## config.mk

```make
export PLATFORM = asap7
export DESIGN_NAME = simon_cipher
export DESIGN_NICKNAME = d
export VERILOG_FILES = /design/src/rtl/simon_cipher.sv
export SDC_FILE = /design/constraint.sdc
export NUM_CORES = 1
export LEC_CHECK = 0
export BUFFER_PORTS_ARGS = -buffer_cell BUFx4_ASAP7_75t_R
export CAP_MARGIN = 5
export CORE_MARGIN = 0.75
export CORE_UTILIZATION = 60
export CORNER = BC
export DETAILED_ROUTE_END_ITERATION = 16
export PLACE_DENSITY = 0.82
export SYNTH_ARGS = -nofsm -noshare
export SYNTH_HDL_FRONTEND = slang
export SYNTH_SLANG_ARGS = --single-unit
```

## constraint.sdc

```tcl
# times in ps, capacitances in fF
create_clock -name clk -period 290 [get_ports clk]
set_input_delay 29 -clock clk [delete_from_list [all_inputs] [get_ports clk]]
set_output_delay 29 -clock clk [all_outputs]
set_load 0.5 [all_outputs]
```

## src/rtl/simon_cipher.sv

```systemverilog
// Iterative Simon block cipher: one round per clock, key schedule computed on the fly.
// Decryption first runs the key schedule forward to capture the last NKW round keys,
// then unrolls it backwards while applying inverse rounds.
module simon_cipher #(
    parameter int unsigned WW       = 16,
    parameter int unsigned NKW      = 4,
    parameter bit          DATA_RST = 1'b0
) (
    input  logic              clk,
    input  logic              arst_n,
    output logic              active_o,
    input  logic              valid_i,
    output logic              ready_o,
    input  logic              mode_i,
    input  logic [2*WW-1:0]   pt_i,
    input  logic [NKW*WW-1:0] key_i,
    output logic              valid_o,
    input  logic              ready_i,
    output logic              mode_o,
    output logic [2*WW-1:0]   ct_o
);

    function automatic int unsigned rounds_f(int unsigned w, int unsigned m);
        if (w == 16 && m == 4) return 32;
        if (w == 24 && m == 3) return 36;
        if (w == 24 && m == 4) return 36;
        if (w == 32 && m == 3) return 42;
        if (w == 32 && m == 4) return 44;
        if (w == 48 && m == 2) return 52;
        if (w == 48 && m == 3) return 54;
        if (w == 64 && m == 2) return 68;
        if (w == 64 && m == 3) return 69;
        if (w == 64 && m == 4) return 72;
        return 0;
    endfunction

    function automatic int unsigned zsel_f(int unsigned w, int unsigned m);
        if (w == 24 && m == 4) return 1;
        if (w == 32 && m == 3) return 2;
        if (w == 32 && m == 4) return 3;
        if (w == 48 && m == 2) return 2;
        if (w == 48 && m == 3) return 3;
        if (w == 64 && m == 2) return 2;
        if (w == 64 && m == 3) return 3;
        if (w == 64 && m == 4) return 4;
        return 0;
    endfunction

    // Sequences written in published order: leftmost character is z[0].
    function automatic logic [61:0] zseq_f(int unsigned s);
        case (s)
            1: return 62'b10001110111110010011000010110101000111011111001001100001011010;
            2: return 62'b10101111011100000011010010011000101000010001111110010110110011;
            3: return 62'b11011011101011000110010111100000010010001010011100110100001111;
            4: return 62'b11010001111001101011011000100000010111000011001010010011101111;
            default: return 62'b11111010001001010110000111001101111101000100101011000011100110;
        endcase
    endfunction

    // Bit-reverse so that z[j] is simply bit j of the constant.
    function automatic logic [61:0] zrev_f(logic [61:0] z);
        logic [61:0] r;
        for (int i = 0; i < 62; i++) r[i] = z[61-i];
        return r;
    endfunction

    localparam int unsigned T       = rounds_f(WW, NKW);
    localparam logic [61:0] ZBits   = zrev_f(zseq_f(zsel_f(WW, NKW)));
    localparam logic [6:0]  LastRnd = 7'(T - 1);
    localparam logic [6:0]  LastKey = 7'(T - NKW - 1);
    localparam logic [WW-1:0] C3    = WW'(3);

    if (T == 0) begin : g_illegal
        $error("simon_cipher: illegal WW/NKW combination");
    end

    function automatic logic [WW-1:0] rotl(logic [WW-1:0] a, int unsigned j);
        return (a << j) | (a >> (WW - j));
    endfunction

    function automatic logic [WW-1:0] rotr(logic [WW-1:0] a, int unsigned j);
        return (a >> j) | (a << (WW - j));
    endfunction

    function automatic logic [WW-1:0] f_rnd(logic [WW-1:0] a);
        return (rotl(a, 1) & rotl(a, 8)) ^ rotl(a, 2);
    endfunction

    // Shared key-schedule mixing term; hi = k(j+m-1), lo = k(j+1).
    function automatic logic [WW-1:0] ks_tmp(logic [WW-1:0] hi, logic [WW-1:0] lo);
        logic [WW-1:0] t;
        t = rotr(hi, 3);
        if (NKW == 4) t = t ^ lo;
        t = t ^ rotr(t, 1);
        return t;
    endfunction

    typedef enum logic [2:0] {
        StIdle, StEncRun, StKeyExp, StDecLoad, StDecRun, StDone
    } state_e;

    state_e        state_q, state_d;
    logic [6:0]    cnt_q, cnt_d;
    logic [5:0]    zi_q, zi_d;
    logic          mode_q, mode_d;

    logic [WW-1:0]   x_q, x_d, y_q, y_d;
    logic [WW-1:0]   kw_q [NKW];
    logic [WW-1:0]   kw_d [NKW];
    logic [WW-1:0]   ks_q [NKW];
    logic [WW-1:0]   ks_d [NKW];
    logic [2*WW-1:0] ct_q, ct_d;

    logic [5:0]    zi_inc, zi_dec;
    logic [WW-1:0] k_fwd, k_inv;
    logic [WW-1:0] enc_x, dec_y;

    // zi_q tracks the z index of the next forward step; inverse steps use the one before it.
    assign zi_inc = (zi_q == 6'd61) ? 6'd0 : zi_q + 6'd1;
    assign zi_dec = (zi_q == 6'd0) ? 6'd61 : zi_q - 6'd1;

    assign k_fwd = ~kw_q[0] ^ ks_tmp(kw_q[NKW-1], kw_q[1])
                   ^ {{(WW-1){1'b0}}, ZBits[zi_q]} ^ C3;
    assign k_inv = ~kw_q[NKW-1] ^ ks_tmp(kw_q[NKW-2], kw_q[0])
                   ^ {{(WW-1){1'b0}}, ZBits[zi_dec]} ^ C3;

    assign enc_x = y_q ^ f_rnd(x_q) ^ kw_q[0];
    assign dec_y = x_q ^ f_rnd(y_q) ^ kw_q[NKW-1];

    assign active_o = (state_q != StIdle);
    assign ready_o  = (state_q == StIdle);
    assign valid_o  = (state_q == StDone);
    assign mode_o   = mode_q;
    assign ct_o     = ct_q;

    // Next-state logic for control and datapath.
    always_comb begin
        state_d = state_q;
        cnt_d   = cnt_q;
        zi_d    = zi_q;
        mode_d  = mode_q;
        x_d     = x_q;
        y_d     = y_q;
        kw_d    = kw_q;
        ks_d    = ks_q;
        ct_d    = ct_q;
        unique case (state_q)
            StIdle: begin
                if (valid_i) begin
                    x_d    = pt_i[2*WW-1:WW];
                    y_d    = pt_i[WW-1:0];
                    for (int j = 0; j < NKW; j++) kw_d[j] = key_i[j*WW +: WW];
                    mode_d = mode_i;
                    cnt_d  = '0;
                    zi_d   = '0;
                    state_d = mode_i ? StKeyExp : StEncRun;
                end
            end
            StEncRun: begin
                x_d = enc_x;
                y_d = x_q;
                for (int j = 0; j < NKW - 1; j++) kw_d[j] = kw_q[j+1];
                kw_d[NKW-1] = k_fwd;
                zi_d  = zi_inc;
                cnt_d = cnt_q + 7'd1;
                if (cnt_q == LastRnd) begin
                    ct_d    = {enc_x, x_q};
                    state_d = StDone;
                end
            end
            StKeyExp: begin
                for (int j = 0; j < NKW - 1; j++) kw_d[j] = kw_q[j+1];
                kw_d[NKW-1] = k_fwd;
                zi_d  = zi_inc;
                cnt_d = cnt_q + 7'd1;
                if (cnt_q == LastKey) begin
                    ks_d    = kw_d;
                    cnt_d   = '0;
                    state_d = StDecLoad;
                end
            end
            StDecLoad: begin
                kw_d    = ks_q;
                state_d = StDecRun;
            end
            StDecRun: begin
                x_d = y_q;
                y_d = dec_y;
                for (int j = 1; j < NKW; j++) kw_d[j] = kw_q[j-1];
                kw_d[0] = k_inv;
                zi_d  = zi_dec;
                cnt_d = cnt_q + 7'd1;
                if (cnt_q == LastRnd) begin
                    ct_d    = {y_q, dec_y};
                    state_d = StDone;
                end
            end
            StDone: begin
                if (ready_i) state_d = StIdle;
            end
            default: state_d = StIdle;
        endcase
    end

    // Control state with asynchronous reset.
    always_ff @(posedge clk or negedge arst_n) begin
        if (!arst_n) begin
            state_q <= StIdle;
            cnt_q   <= '0;
            zi_q    <= '0;
            mode_q  <= 1'b0;
        end else begin
            state_q <= state_d;
            cnt_q   <= cnt_d;
            zi_q    <= zi_d;
            mode_q  <= mode_d;
        end
    end

    if (DATA_RST) begin : g_data_rst
        // Data registers cleared by reset.
        always_ff @(posedge clk or negedge arst_n) begin
            if (!arst_n) begin
                x_q  <= '0;
                y_q  <= '0;
                kw_q <= '{default: '0};
                ks_q <= '{default: '0};
                ct_q <= '0;
            end else begin
                x_q  <= x_d;
                y_q  <= y_d;
                kw_q <= kw_d;
                ks_q <= ks_d;
                ct_q <= ct_d;
            end
        end
    end else begin : g_data_nrst
        // Data registers without reset.
        always_ff @(posedge clk) begin
            x_q  <= x_d;
            y_q  <= y_d;
            kw_q <= kw_d;
            ks_q <= ks_d;
            ct_q <= ct_d;
        end
    end

    in_stable_a: assert property (@(posedge clk) disable iff (!arst_n)
        (valid_i && !ready_o) |=>
            (valid_i && $stable(pt_i) && $stable(key_i) && $stable(mode_i)));

    out_stable_a: assert property (@(posedge clk) disable iff (!arst_n)
        (valid_o && !ready_i) |=> (valid_o && $stable(ct_o) && $stable(mode_o)));

endmodule

```

; ---- Yosys cells after proc, flatten, opt, wreduce, memory -nomap -nowiden
; Memories as Yosys holds them, arrays and structs flattened.
; Index checks and enable logic that the tools add are counted.
[totals]
memories = 2
out_inout_bits = 36
reg_bits = 209
inputBits = 101
rom_bits = 128
wordCells = 108
[memory_table]
columns = memory, words, word_bits, read_ports, rd_ports_with_merged_regs, wr, line
row1 = (name not given), 64, 1, 1, 0, 0, 125  ; ^ {{(WW-1){1'b0}}, ZBits[zi_dec]} ^ C3;
row2 = (name not given), 64, 1, 1, 0, 0, 123  ; ^ {{(WW-1){1'b0}}, ZBits[zi_q]} ^ C3;
[op_classes]
mux = 24
n_reduce_logical = 18
bitwise = 30
addsub = 3
n_lt_le_gt_ge = 2
eq_ne = 14
[op_table]
columns = cell, count
row1 = 64-bit case mux with 4 select lines, 1
row2 = 16-bit bitwise XOR, 12
row3 = 16-bit case mux with 3 select lines, 2
row4 = 32-bit two-way mux, 2
row5 = 64-bit two-way mux, 1
row6 = 32-bit case mux with 2 select lines, 1
row7 = 16-bit bitwise AND, 2
row8 = 16-bit two-way mux, 2
row9 = 16-bit NOT, 2
row10 = 13-bit by 16-bit bitwise OR with 16-bit output, 2
row11 = 15-bit by 16-bit bitwise OR with 16-bit output, 2
row12 = 16-bit by 1-bit bitwise OR with 16-bit output, 2
row13 = 16-bit by 2-bit bitwise OR with 16-bit output, 2
row14 = 16-bit by 8-bit bitwise OR with 16-bit output, 2
row15 = 16-bit by 1-bit bitwise XOR with 16-bit output, 2
row16 = 7-bit case mux with 3 select lines, 1
row17 = 6-bit two-way mux, 3
row18 = 6-bit case mux with 3 select lines, 1
row19 = 3-bit case mux with 5 select lines, 1
row20 = "7-bit by 5-bit equality test with 1-bit output, second input constant", 2
row21 = "6-bit by 7-bit less-than comparator with 1-bit output, second input constant", 2
row22 = 7-bit two-way mux, 2
row23 = 3-bit two-way mux, 4
row24 = 2-bit AND reduction, 6
row25 = 20 further kinds, 32

; ---- Logic depth before layout (Yosys ltp)
; Gate-level depths: netlist of the first run.
[logic_depth]
ltp_word = 8
depth_mapped = 9

; ---- Worst setup path before layout of the first run
; Ideal clock, no wire load.
[synth_timing]
path_type = reg-to-reg
from = register state_q[1]
to = register cnt_q[6]
t_arrival_ps = 211.8
setup_ps = 14.6
path_stages_with_launch = 9
synth_period_minus_slack_ps = 226.4
setup_slack_ps = 63.6
required_ps = 275.4
cell_sequence = DFFASRHQNx1 BUFx6f AND2x4 NAND2x2 OAI21x1 OR4x1 OR3x1 XOR2x2 AND2x4
[synth_between]
elab_chain_len = 4
[synth_rtl]
columns = element, line
row1 = start: declaration, 102  ; state_e state_q, state_d;
row2 = start signal: assignment, 208  ; state_q <= StIdle;
row3 = start signal: assignment, 213  ; state_q <= state_d;
row4 = 3-bit equality test / 3-bit by 1-bit equality test with 1-bit output (equally long branches), 147  ; unique case (state_q)
row5 = 2-bit OR reduction (no line), -
row6 = 3-bit nonzero test (no line), -
row7 = 2-bit AND reduction (no line), -
row8 = end signal: assignment, 214  ; cnt_q <= cnt_d;
row9 = end: declaration, 103  ; logic [6:0] cnt_q, cnt_d;
; Parallel ways exist; a longest one is shown, timed or not.
; A chain may end at the register's enable or synchronous reset.

; ---- Final worst setup path of the first run
[layout_timing]
from = register state_q[1]
to = register kw_q[51] in the netlist's numbering
[layout_between]
elab_chain_len = 4
[layout_rtl]
columns = element, line
row1 = 3-bit by 2-bit equality test with 1-bit output / 3-bit by 1-bit equality test with 1-bit output (equally long branches), 147
row2 = 2-bit OR reduction (no line), -
row3 = 4-bit nonzero test (no line), -
row4 = 2-bit AND reduction (no line), -
row5 = end signal: assignment, 242  ; kw_q <= kw_d;
row6 = end: declaration, 108  ; logic [WW-1:0] kw_q [NKW];
; Parallel ways exist; a longest one is shown, timed or not.

==> impl_metrics.tcl, run 1 <==
set metrics [dict create \
    dr.pass1.iters 4 \
    syn2layout_area_growth_pct 10.62 \
    rows 69 \
    h-tree-depth 1 \
    postLayoutCoreUtil_pct 66.81 \
    drive_above_1_share_pct 44.57 \
    die_y_um 20.22 \
    start_util_pct 60.40 \
    cts_tree "built" \
    final_cell_mix "NAND2x1, AO21x1, DFFHQNx1, XNOR2x2, OA211x2" \
    cp-startpoint "state_q[1]" \
    violations "setup timing" \
    cts_buffers 25 \
    synth_seq_cells 209 \
    synth_cell_types 37 \
    synth_compound_area_share_pct 29.29 \
    clockBufferDepth 3 \
    start_kind "flop" \
    critical_path_class "flop to flop" \
    gr-usage-all-layers_pct 14.19 \
    route.vias.total 15680 \
    seq_area_frac_synth_pct 29.69 \
    synth_top_area_share_pct 26.63 \
    synth-simple-area-share_pct 17.91 \
    root_buffer "BUFx4" \
    drt-wirelength-per-cell_um 2.522 \
    timing.rr.start "state_q[1]" \
    synth-xor-area-share_pct 15.19 \
    finalHoldViolations 0 \
    synth_comb_area_leader "compound AO/OA/AOI/OAI gates" \
    syn_area_um2 210.2 \
    fmax_mhz 3299 \
    hp-class "primary input to asynchronous set/reset pin" \
    finalMaxSlewViolations 0 \
    cap_violations 0 \
    cp.required_ps 348 \
    synthCells 1679 \
    drc 0 \
    io_buffer_count 136 \
    finClkSkew_ps 6.085 \
    place.gp.congestion 0.5949 \
    postRouteAntennaNets 0 \
    layout_commonest_cell "NAND2x1" \
    synthAdderAreaFrac_pct 0.06241 \
    worst_pin_slew_ps 286.8 \
    finalSetupViolations 8 \
    setup_ws_ps -13.14 \
    grt-ovfl-total 0 \
    clk_pin_slew_worst_paths_ps 12 \
    yosysWarningCount 1 \
    via_per_inst 8.034 \
    dp_hpwl_um 3542 \
    outcome "finished with violations" \
    nNetsFinal 1898 \
    io_pins 137 \
    period_minus_slack_ps 303.1 \
    diodes 0 \
    tns_ps -31.15 \
    clock_latency_ps 73 \
    avgSynthCellArea_um2 0.1252 \
    grt_max_degree 106 \
    synth_area_leader_cell "DFFHQNx1" \
    dp_slack_ps 26.29 \
    synth_top_flop_cell "DFFHQNx1" \
    critPathArrivalTime_ps 361 \
    core-area_um2 348.1 \
    relSlewSlack_pct 10.37 \
    drt_iter0_drc 409 \
    dieWidth_um 20.22 \
    fp.dieArea_um2 408.8 \
    endpoint_kind "flop" \
    finalWirelength_um 4920 \
    cts.sinks 209 \
    synthTopCellsByArea "DFFHQNx1, XNOR2x2, OA211x2" \
    grt_pass1_vias 13950 \
    worst-path-max-fanout 105 \
    grt_pass1_wl_um 7446 \
    synth_async_sr_flop_share_pct 8.134 \
    regArea_um2 62.43 \
    nFillCells 1764 \
    multi_input_area_um2 131.4 \
    finalCritPeriodShare_pct 104.5 \
    rsz0062_at_grt "no" \
]
worst paths after layout:
path | to | slack [ps] | depth (start not counted)
hold / removal | cnt_q[5] | 2 | 4
min in group clk | x_q[15] | 4 | 5
max in group asynchronous | state_q[1] | 274 | 4
hold reg to reg | ct_o[28] | 36 | 1
setup reg to reg | kw_q[51] | -13 | 9
setup / recovery | kw_q[51] | -13 | 9
registers in the layout, summed over array words and instances (netlist names):
name	cells
kw_q	64
ks_q	64
cnt_q	7
zi_q	6
mode_o	1
state_q	3
ct_o	32
y_q	16
x_q	16
synth_stat cells (2+ instances only):
cell         instances
XNOR2x2            163
NAND2x1            210
BUFx2              151
OR5x1                2
AOI21x1             68
AO32x1               5
DFFASRHQNx1         17
AND2x4               2
OR3x1               25
OR4x1                4
OA21x2              62
AO22x1               3
AO21x1             202
AOI211x1             3
INVx1              115
OR2x2               44
OAI21x1             24
AOI22x1             17
AND2x2              59
OA211x2            162
XOR2x2              35
INVx2                2
AND4x1               3
AO221x1             22
BUFx3                2
AND3x1              32
NOR2x1              41
OAI22x1              4
DFFHQNx1           192
stage by stage:
step	area [um2]	cells	hold slack [ps]
after floorplan	210.9	1695	12.10
after global placement	223.4	1865	36.10
after detailed placement	223.4	1865	36.34
after CTS	232.3	1949	0.8053
after global routing	232.6	1951	0.2800
final	232.6	1951	2.329
timing repair:
action                     CTS  global route
resized for setup            0             1
hold buffers                41             0
hold endpoints to repair    53             0
setup endpoints to repair    0             2
setup buffers                0             2
final cells by class:
cell class,instances,share of cell area (%)
timing repair buffer,229,9.836
inverter,117,2.226
tap,138,1.730
multi-input combinational,1198,56.52
tie,17,0.3197
clock buffer,43,2.526
sequential,209,26.84
worst max-delay path, cell delays in order (launching register included):
cell         delay, ps
DFFASRHQNx1         42
BUFx6f              17
INVx2                9
BUFx24              21
NAND2x1             39
OA211x2             25
AO21x1              14
NAND2x1              6
OA211x2             28
AOI21x1              9
metal layers:
metal	global-route usage, %	routed length (um)	part of all wire, %	vias to the layer above
M2	33.28	1742	35	8517
M7	0	0	0	-
M3	30.00	2502	51	1111
M1	-	-	-	5896
M5	2.896	154	3.1	0
M4	2.417	520	11	151
M6	0	0	0	0
cells by family (layout without fill, tap and decap cells):
family / after synthesis / after routing
compound gates: 573 / 573
simple gates: 425 / 425
buf+inv: 271 / 389
flops: 209 / 209
xor+xnor: 199 / 199
fa+ha+maj: 1 / 1
other cells: 1 / 17
Power of run 1 is left out: the tool's default activity adds up to more than one toggle a clock period on the data nets, which glitch-free logic cannot reach.
==> inputs of run 2 (changes only) <==
--- a/constraint.sdc
+++ b/constraint.sdc
@@ -4,2 +4,2 @@
 set_output_delay 29 -clock clk [all_outputs]
-set_load 0.5 [all_outputs]
+set_load 2 [all_outputs]
==> run 2 against run 1 <==
Net effect: the flow still finishes with violations (setup timing); clock skew decreased by 0.45 ps; largest cell class unchanged; first-iteration DRC count increased by 5.6%; fmax increased by 2.6%; routed wire length increased by 0.26%; sequential cell count unchanged; final cell count about the same; non-clock buffer count increased by 1; worst setup slack improved by 7.6 ps; final area about the same; worst hold slack improved by 0.43 ps.
==> impl_metrics.tcl, run 2 (same netlist as run 1, synthesis figures left out) <==
set metrics [dict create \
    outcome "finished with violations" \
    violations "setup timing" \
    dp_cells 1865 \
    setup_ws_ps -5.557 \
    io_pins 137 \
    whs_ps 2.762 \
    cts_buffers 25 \
    path_cells "BUFx6f, INVx2, BUFx24, NAND2x1, OA211x2, AO21x1, NAND2x1, OA211x2, AOI21x1" \
    tns_ps -5.557 \
    finalHoldViolations 0 \
    layout_commonest_cell "NAND2x1" \
    cts.sinks 209 \
    die_y_um 20.22 \
    critPathArrivalTime_ps 354 \
    grt_max_degree 106 \
    dr.pass1.iters 6 \
    place.gp.congestion 0.5949 \
    start_util_pct 60.40 \
    dieWidth_um 20.22 \
    hp-class "primary input to asynchronous set/reset pin" \
    root_buffer "BUFx4" \
    dp_hpwl_um 3542 \
    slowest_stage "DFFASRHQNx1" \
    finalSetupViolations 1 \
    gr-usage-all-layers_pct 14.19 \
    route.m3.wl_um 2511 \
    critical_path_class "flop to flop" \
    syn2layout_area_growth_pct 10.66 \
    fmax_mhz 3383 \
    cap_violations 0 \
    via_per_inst 8.067 \
    worst-path-max-fanout 105 \
    rows 69 \
    finClkSkew_ps 5.634 \
    diodes 0 \
    drc 0 \
    finalCritPeriodShare_pct 101.9 \
    drt-wirelength-per-cell_um 2.527 \
    postRouteAntennaNets 0 \
    worst_pin_slew_ps 265.6 \
    grt_pass1_vias 13950 \
    nNetsFinal 1899 \
    cp.required_ps 348 \
    path_buf_inv 3 \
    clockBufferDepth 3 \
    io_buffer_count 136 \
    cts_tree "built" \
    drive_above_1_share_pct 44.60 \
    period_minus_slack_ps 295.6 \
    grt_pass1_wl_um 7446 \
    fp.dieArea_um2 408.8 \
    route.vias.total 15750 \
    wl_m4_um 508 \
    start_kind "flop" \
    clk_pin_slew_worst_paths_ps 12 \
    instances_no_fill 1952 \
    slowest_delay_ps 42 \
    finalMaxSlewViolations 0 \
    final_cell_mix "NAND2x1, AO21x1, DFFHQNx1, XNOR2x2, OA211x2" \
    core-area_um2 348.1 \
    path_delay_family "compound AO/OA/AOI/OAI gates" \
    drt_iter0_drc 432 \
    grt-ovfl-total 0 \
    h-tree-depth 1 \
    finalWirelength_um 4933 \
    endpoint_kind "flop" \
    clock_latency_ps 72 \
    wl_m2_um 1770 \
    relSlewSlack_pct 17.00 \
]
## run 2: changes by cell type in the layout (fill, tap and decap cells not counted)
cell / delta
BUFx3: +1
## run 2: worst min-delay path, cell delays in order
cell,delay (ps)
BUFx2,10
BUFx2,12
BUFx4,16
BUFx2,30
## run 2: layout make-up
class	count	area, um2
Clock buffer	43	5.876
Fill cell	1763	115.4
Inverter	117	5.176
Multi-Input combinational cell	1198	131.4
Sequential cell	209	62.43
Tap cell	138	4.024
Tie cell	17	0.7436
Timing Repair Buffer	230	22.96
## run 2: path summary, 6_finish.rpt
path,start,end,slack [ps],depth (start not counted)
max,state_q[1],kw_q[51],-6,9
min,arst_n,cnt_q[5],3,4
max reg2reg,state_q[1],kw_q[51],-6,9
min reg2reg,ct_o[28],ct_o[28],36,1
max in group asynchronous,arst_n,state_q[1],273,4
min in group clk,pt_i[31],x_q[15],4,5
## run 2: stage by stage
step           utilization [%]  setup WS [ps]  instance area [um2]
3_5_place_dp             64.18          26.29                223.4
3_3_place_gp             64.18          29.82                223.4
2_1_floorplan                -          60.77                210.9
4_1_cts                  66.73         0.5024                232.3
6_report                 66.84         -5.557                232.7
5_1_grt                  66.84        -0.2640                232.7
## run 2: repair_timing
action	CTS	global route
gates resized for setup	0	1
hold buffers	41	0
endpoints found under the hold margin	53	0
endpoints found under the setup margin	0	2
setup buffers	0	3
## run 2: metal layers
| metal | vias up | track usage [%] | share of wire [%] |
|---|---|---|---|
| M7 | - | 0 | 0 |
| M6 | 0 | 0 | 0 |
| M2 | 8590 | 33.28 | 36 |
| M3 | 1126 | 30.00 | 51 |
| M4 | 134 | 2.417 | 10 |
| M5 | 0 | 2.896 | 2.9 |
| M1 | 5897 | - | - |
Power of run 2 is left out for the same reason.
==> inputs of run 3 (changes only) <==
Settings changed: BUFFER_PORTS_ARGS -buffer_cell BUFx4_ASAP7_75t_R to not set, DONT_BUFFER_PORTS set to 1, GPL_ROUTABILITY_DRIVEN set to 0, PLACE_DENSITY 0.82 to 0.78.
==> run 3 against run 2 <==
Net effect: non-clock buffer count shrank 54; final area shrank 3.2%; routed wire length shrank 0.39%; worst hold slack lost 0.20 ps; critical path type unchanged; utilization shrank 2.2 points; global-route usage shrank 0.073 points; critical path depth shrank 1; sequential share of layout area grew 0.90 points; sequential cell count is the same; worst setup slack gained 8.8 ps; largest cell class unchanged; the flow now finishes without violations.
==> impl_metrics.tcl, run 3 (same netlist as run 1, synthesis figures left out) <==
set metrics [dict create \
    outcome "complete, no violations" \
    route.vias.total 15570 \
    cap_violations 0 \
    cp-startpoint "state_q[1]" \
    gr-usage-all-layers_pct 14.11 \
    syn2layout_area_growth_pct 7.073 \
    nNetsFinal 1845 \
    grt_max_degree 106 \
    cts_buffers 25 \
    layout_commonest_cell "NAND2x1" \
    clock_latency_ps 73 \
    reg2reg_to "kw_q[52]" \
    rrSetupSlack_ps 3 \
    dr.pass1.iters 4 \
    finalMaxSlewViolations 0 \
    post-cts-setup-buffer-count 0 \
    timing.rr.start "state_q[1]" \
    drive_above_1_share_pct 42.93 \
    cts.sinks 209 \
    rsz0062_at_grt "no" \
    wl_m2_um 1725 \
    grt-ovfl-total 0 \
    grt_pass1_vias 13670 \
    start_util_pct 60.40 \
    hold-path-endpoint "kw_q[0]" \
    rows 69 \
    h-tree-depth 1 \
    via_per_inst 8.198 \
    hold_start "key_i[48]" \
    period_minus_slack_ps 286.7 \
    core-area_um2 348.1 \
    final_cell_mix "NAND2x1, AO21x1, DFFHQNx1, XNOR2x2, OA211x2" \
    die_y_um 20.22 \
    critPathArrivalTime_ps 345 \
    clk_pin_slew_worst_paths_ps 12 \
    worst-path-max-fanout 105 \
    io_pins 137 \
    fmax_mhz 3488 \
    postRouteAntennaNets 0 \
    critical_path_class "flop to flop" \
    dieWidth_um 20.22 \
    cts_resized 0 \
    ctsHoldBuffers 125 \
    finalCritPeriodShare_pct 98.87 \
    io_buffer_count 0 \
    drt_iter0_drc 429 \
    setup_ws_ps 3.273 \
    ff2ff_path_depth 8 \
    route.m3.wl_um 2519 \
    cts_tree "built" \
    finalSetupViolations 0 \
    grt_pass1_wl_um 7377 \
    drt-wirelength-per-cell_um 2.588 \
    cp.required_ps 348 \
    fp.dieArea_um2 408.8 \
    hp-class "primary input to flop" \
    nFillCells 1810 \
    clockBufferDepth 3 \
    finClkSkew_ps 5.061 \
    tns_ps 0 \
    dp_slack_ps 38.51 \
    dp_hpwl_um 3489 \
    finalHoldViolations 0 \
    drc 0 \
    diodes 0 \
    root_buffer "BUFx4" \
    relSlewSlack_pct 32.41 \
    start_kind "flop" \
    min_path_cells 5 \
    finalWirelength_um 4914 \
    wl_m4_um 544 \
    endpoint_kind "flop" \
    worst_pin_slew_ps 216.3 \
]
## run 3: cell types whose count changed in the layout (fill, tap and decap cells not counted), sizes merged
cell / before / now
BUF: 273 / 220
## run 3: critical path, cell delays in order (launching register included)
cell and delay (ps):
DFFASRHQNx1 60, INVx2 14, BUFx24 23, NAND2x1 34
OA211x2 24, AO21x1 14, NAND2x1 6, OA211x2 27
AOI21x1 9
## run 3: stage by stage
stage | hold WS [ps] | std cells | util, % | area (um2)
2_1_floorplan | 12.10 | 1695 | - | 210.9
3_3_place_gp | 12.69 | 1727 | 60.09 | 209.2
3_5_place_dp | 12.71 | 1727 | 60.09 | 209.2
4_1_cts | 0.2532 | 1896 | 64.61 | 224.9
5_1_grt | 0.3368 | 1899 | 64.67 | 225.1
6_report | 2.557 | 1899 | 64.67 | 225.1
## run 3: worst max path at each step
| stage | endpoint | slack (ps) | cells past startpoint |
|---|---|---|---|
| floorplan | cnt_q[6] | 61 | 8 |
| global placement | ct_o[7] | 40 | 5 |
| detailed placement | ct_o[14] | 39 | 5 |
| CTS | x_q[15] | 16 | 10 |
| global route | kw_q[52] | 7 | 8 |
| finish | kw_q[52] | 3 | 8 |
## run 3: area by class of cell
| cell class | instances | area, um2 | share of cell area (%) |
|---|---|---|---|
| clock buffers | 44 | 6.605 | 2.934 |
| inverters | 117 | 5.176 | 2.299 |
| multi-input cells | 1198 | 131.4 | 58.39 |
| flip-flops and latches | 209 | 62.43 | 27.73 |
| well taps | 138 | 4.024 | 1.788 |
| tie cells | 17 | 0.7436 | 0.3303 |
| repair buffers | 176 | 14.70 | 6.528 |
## run 3: routing by layer
metal / up-vias / global-route usage (%) / part of all wire (%)
M7: - / 0 / 0
M4: 122 / 2.962 / 11
M2: 8512 / 32.35 / 35
M6: 0 / 0 / 0
M1: 5791 / - / -
M3: 1141 / 30.43 / 51
M5: 2 / 2.368 / 2.5
Power of run 3 is left out for the same reason.
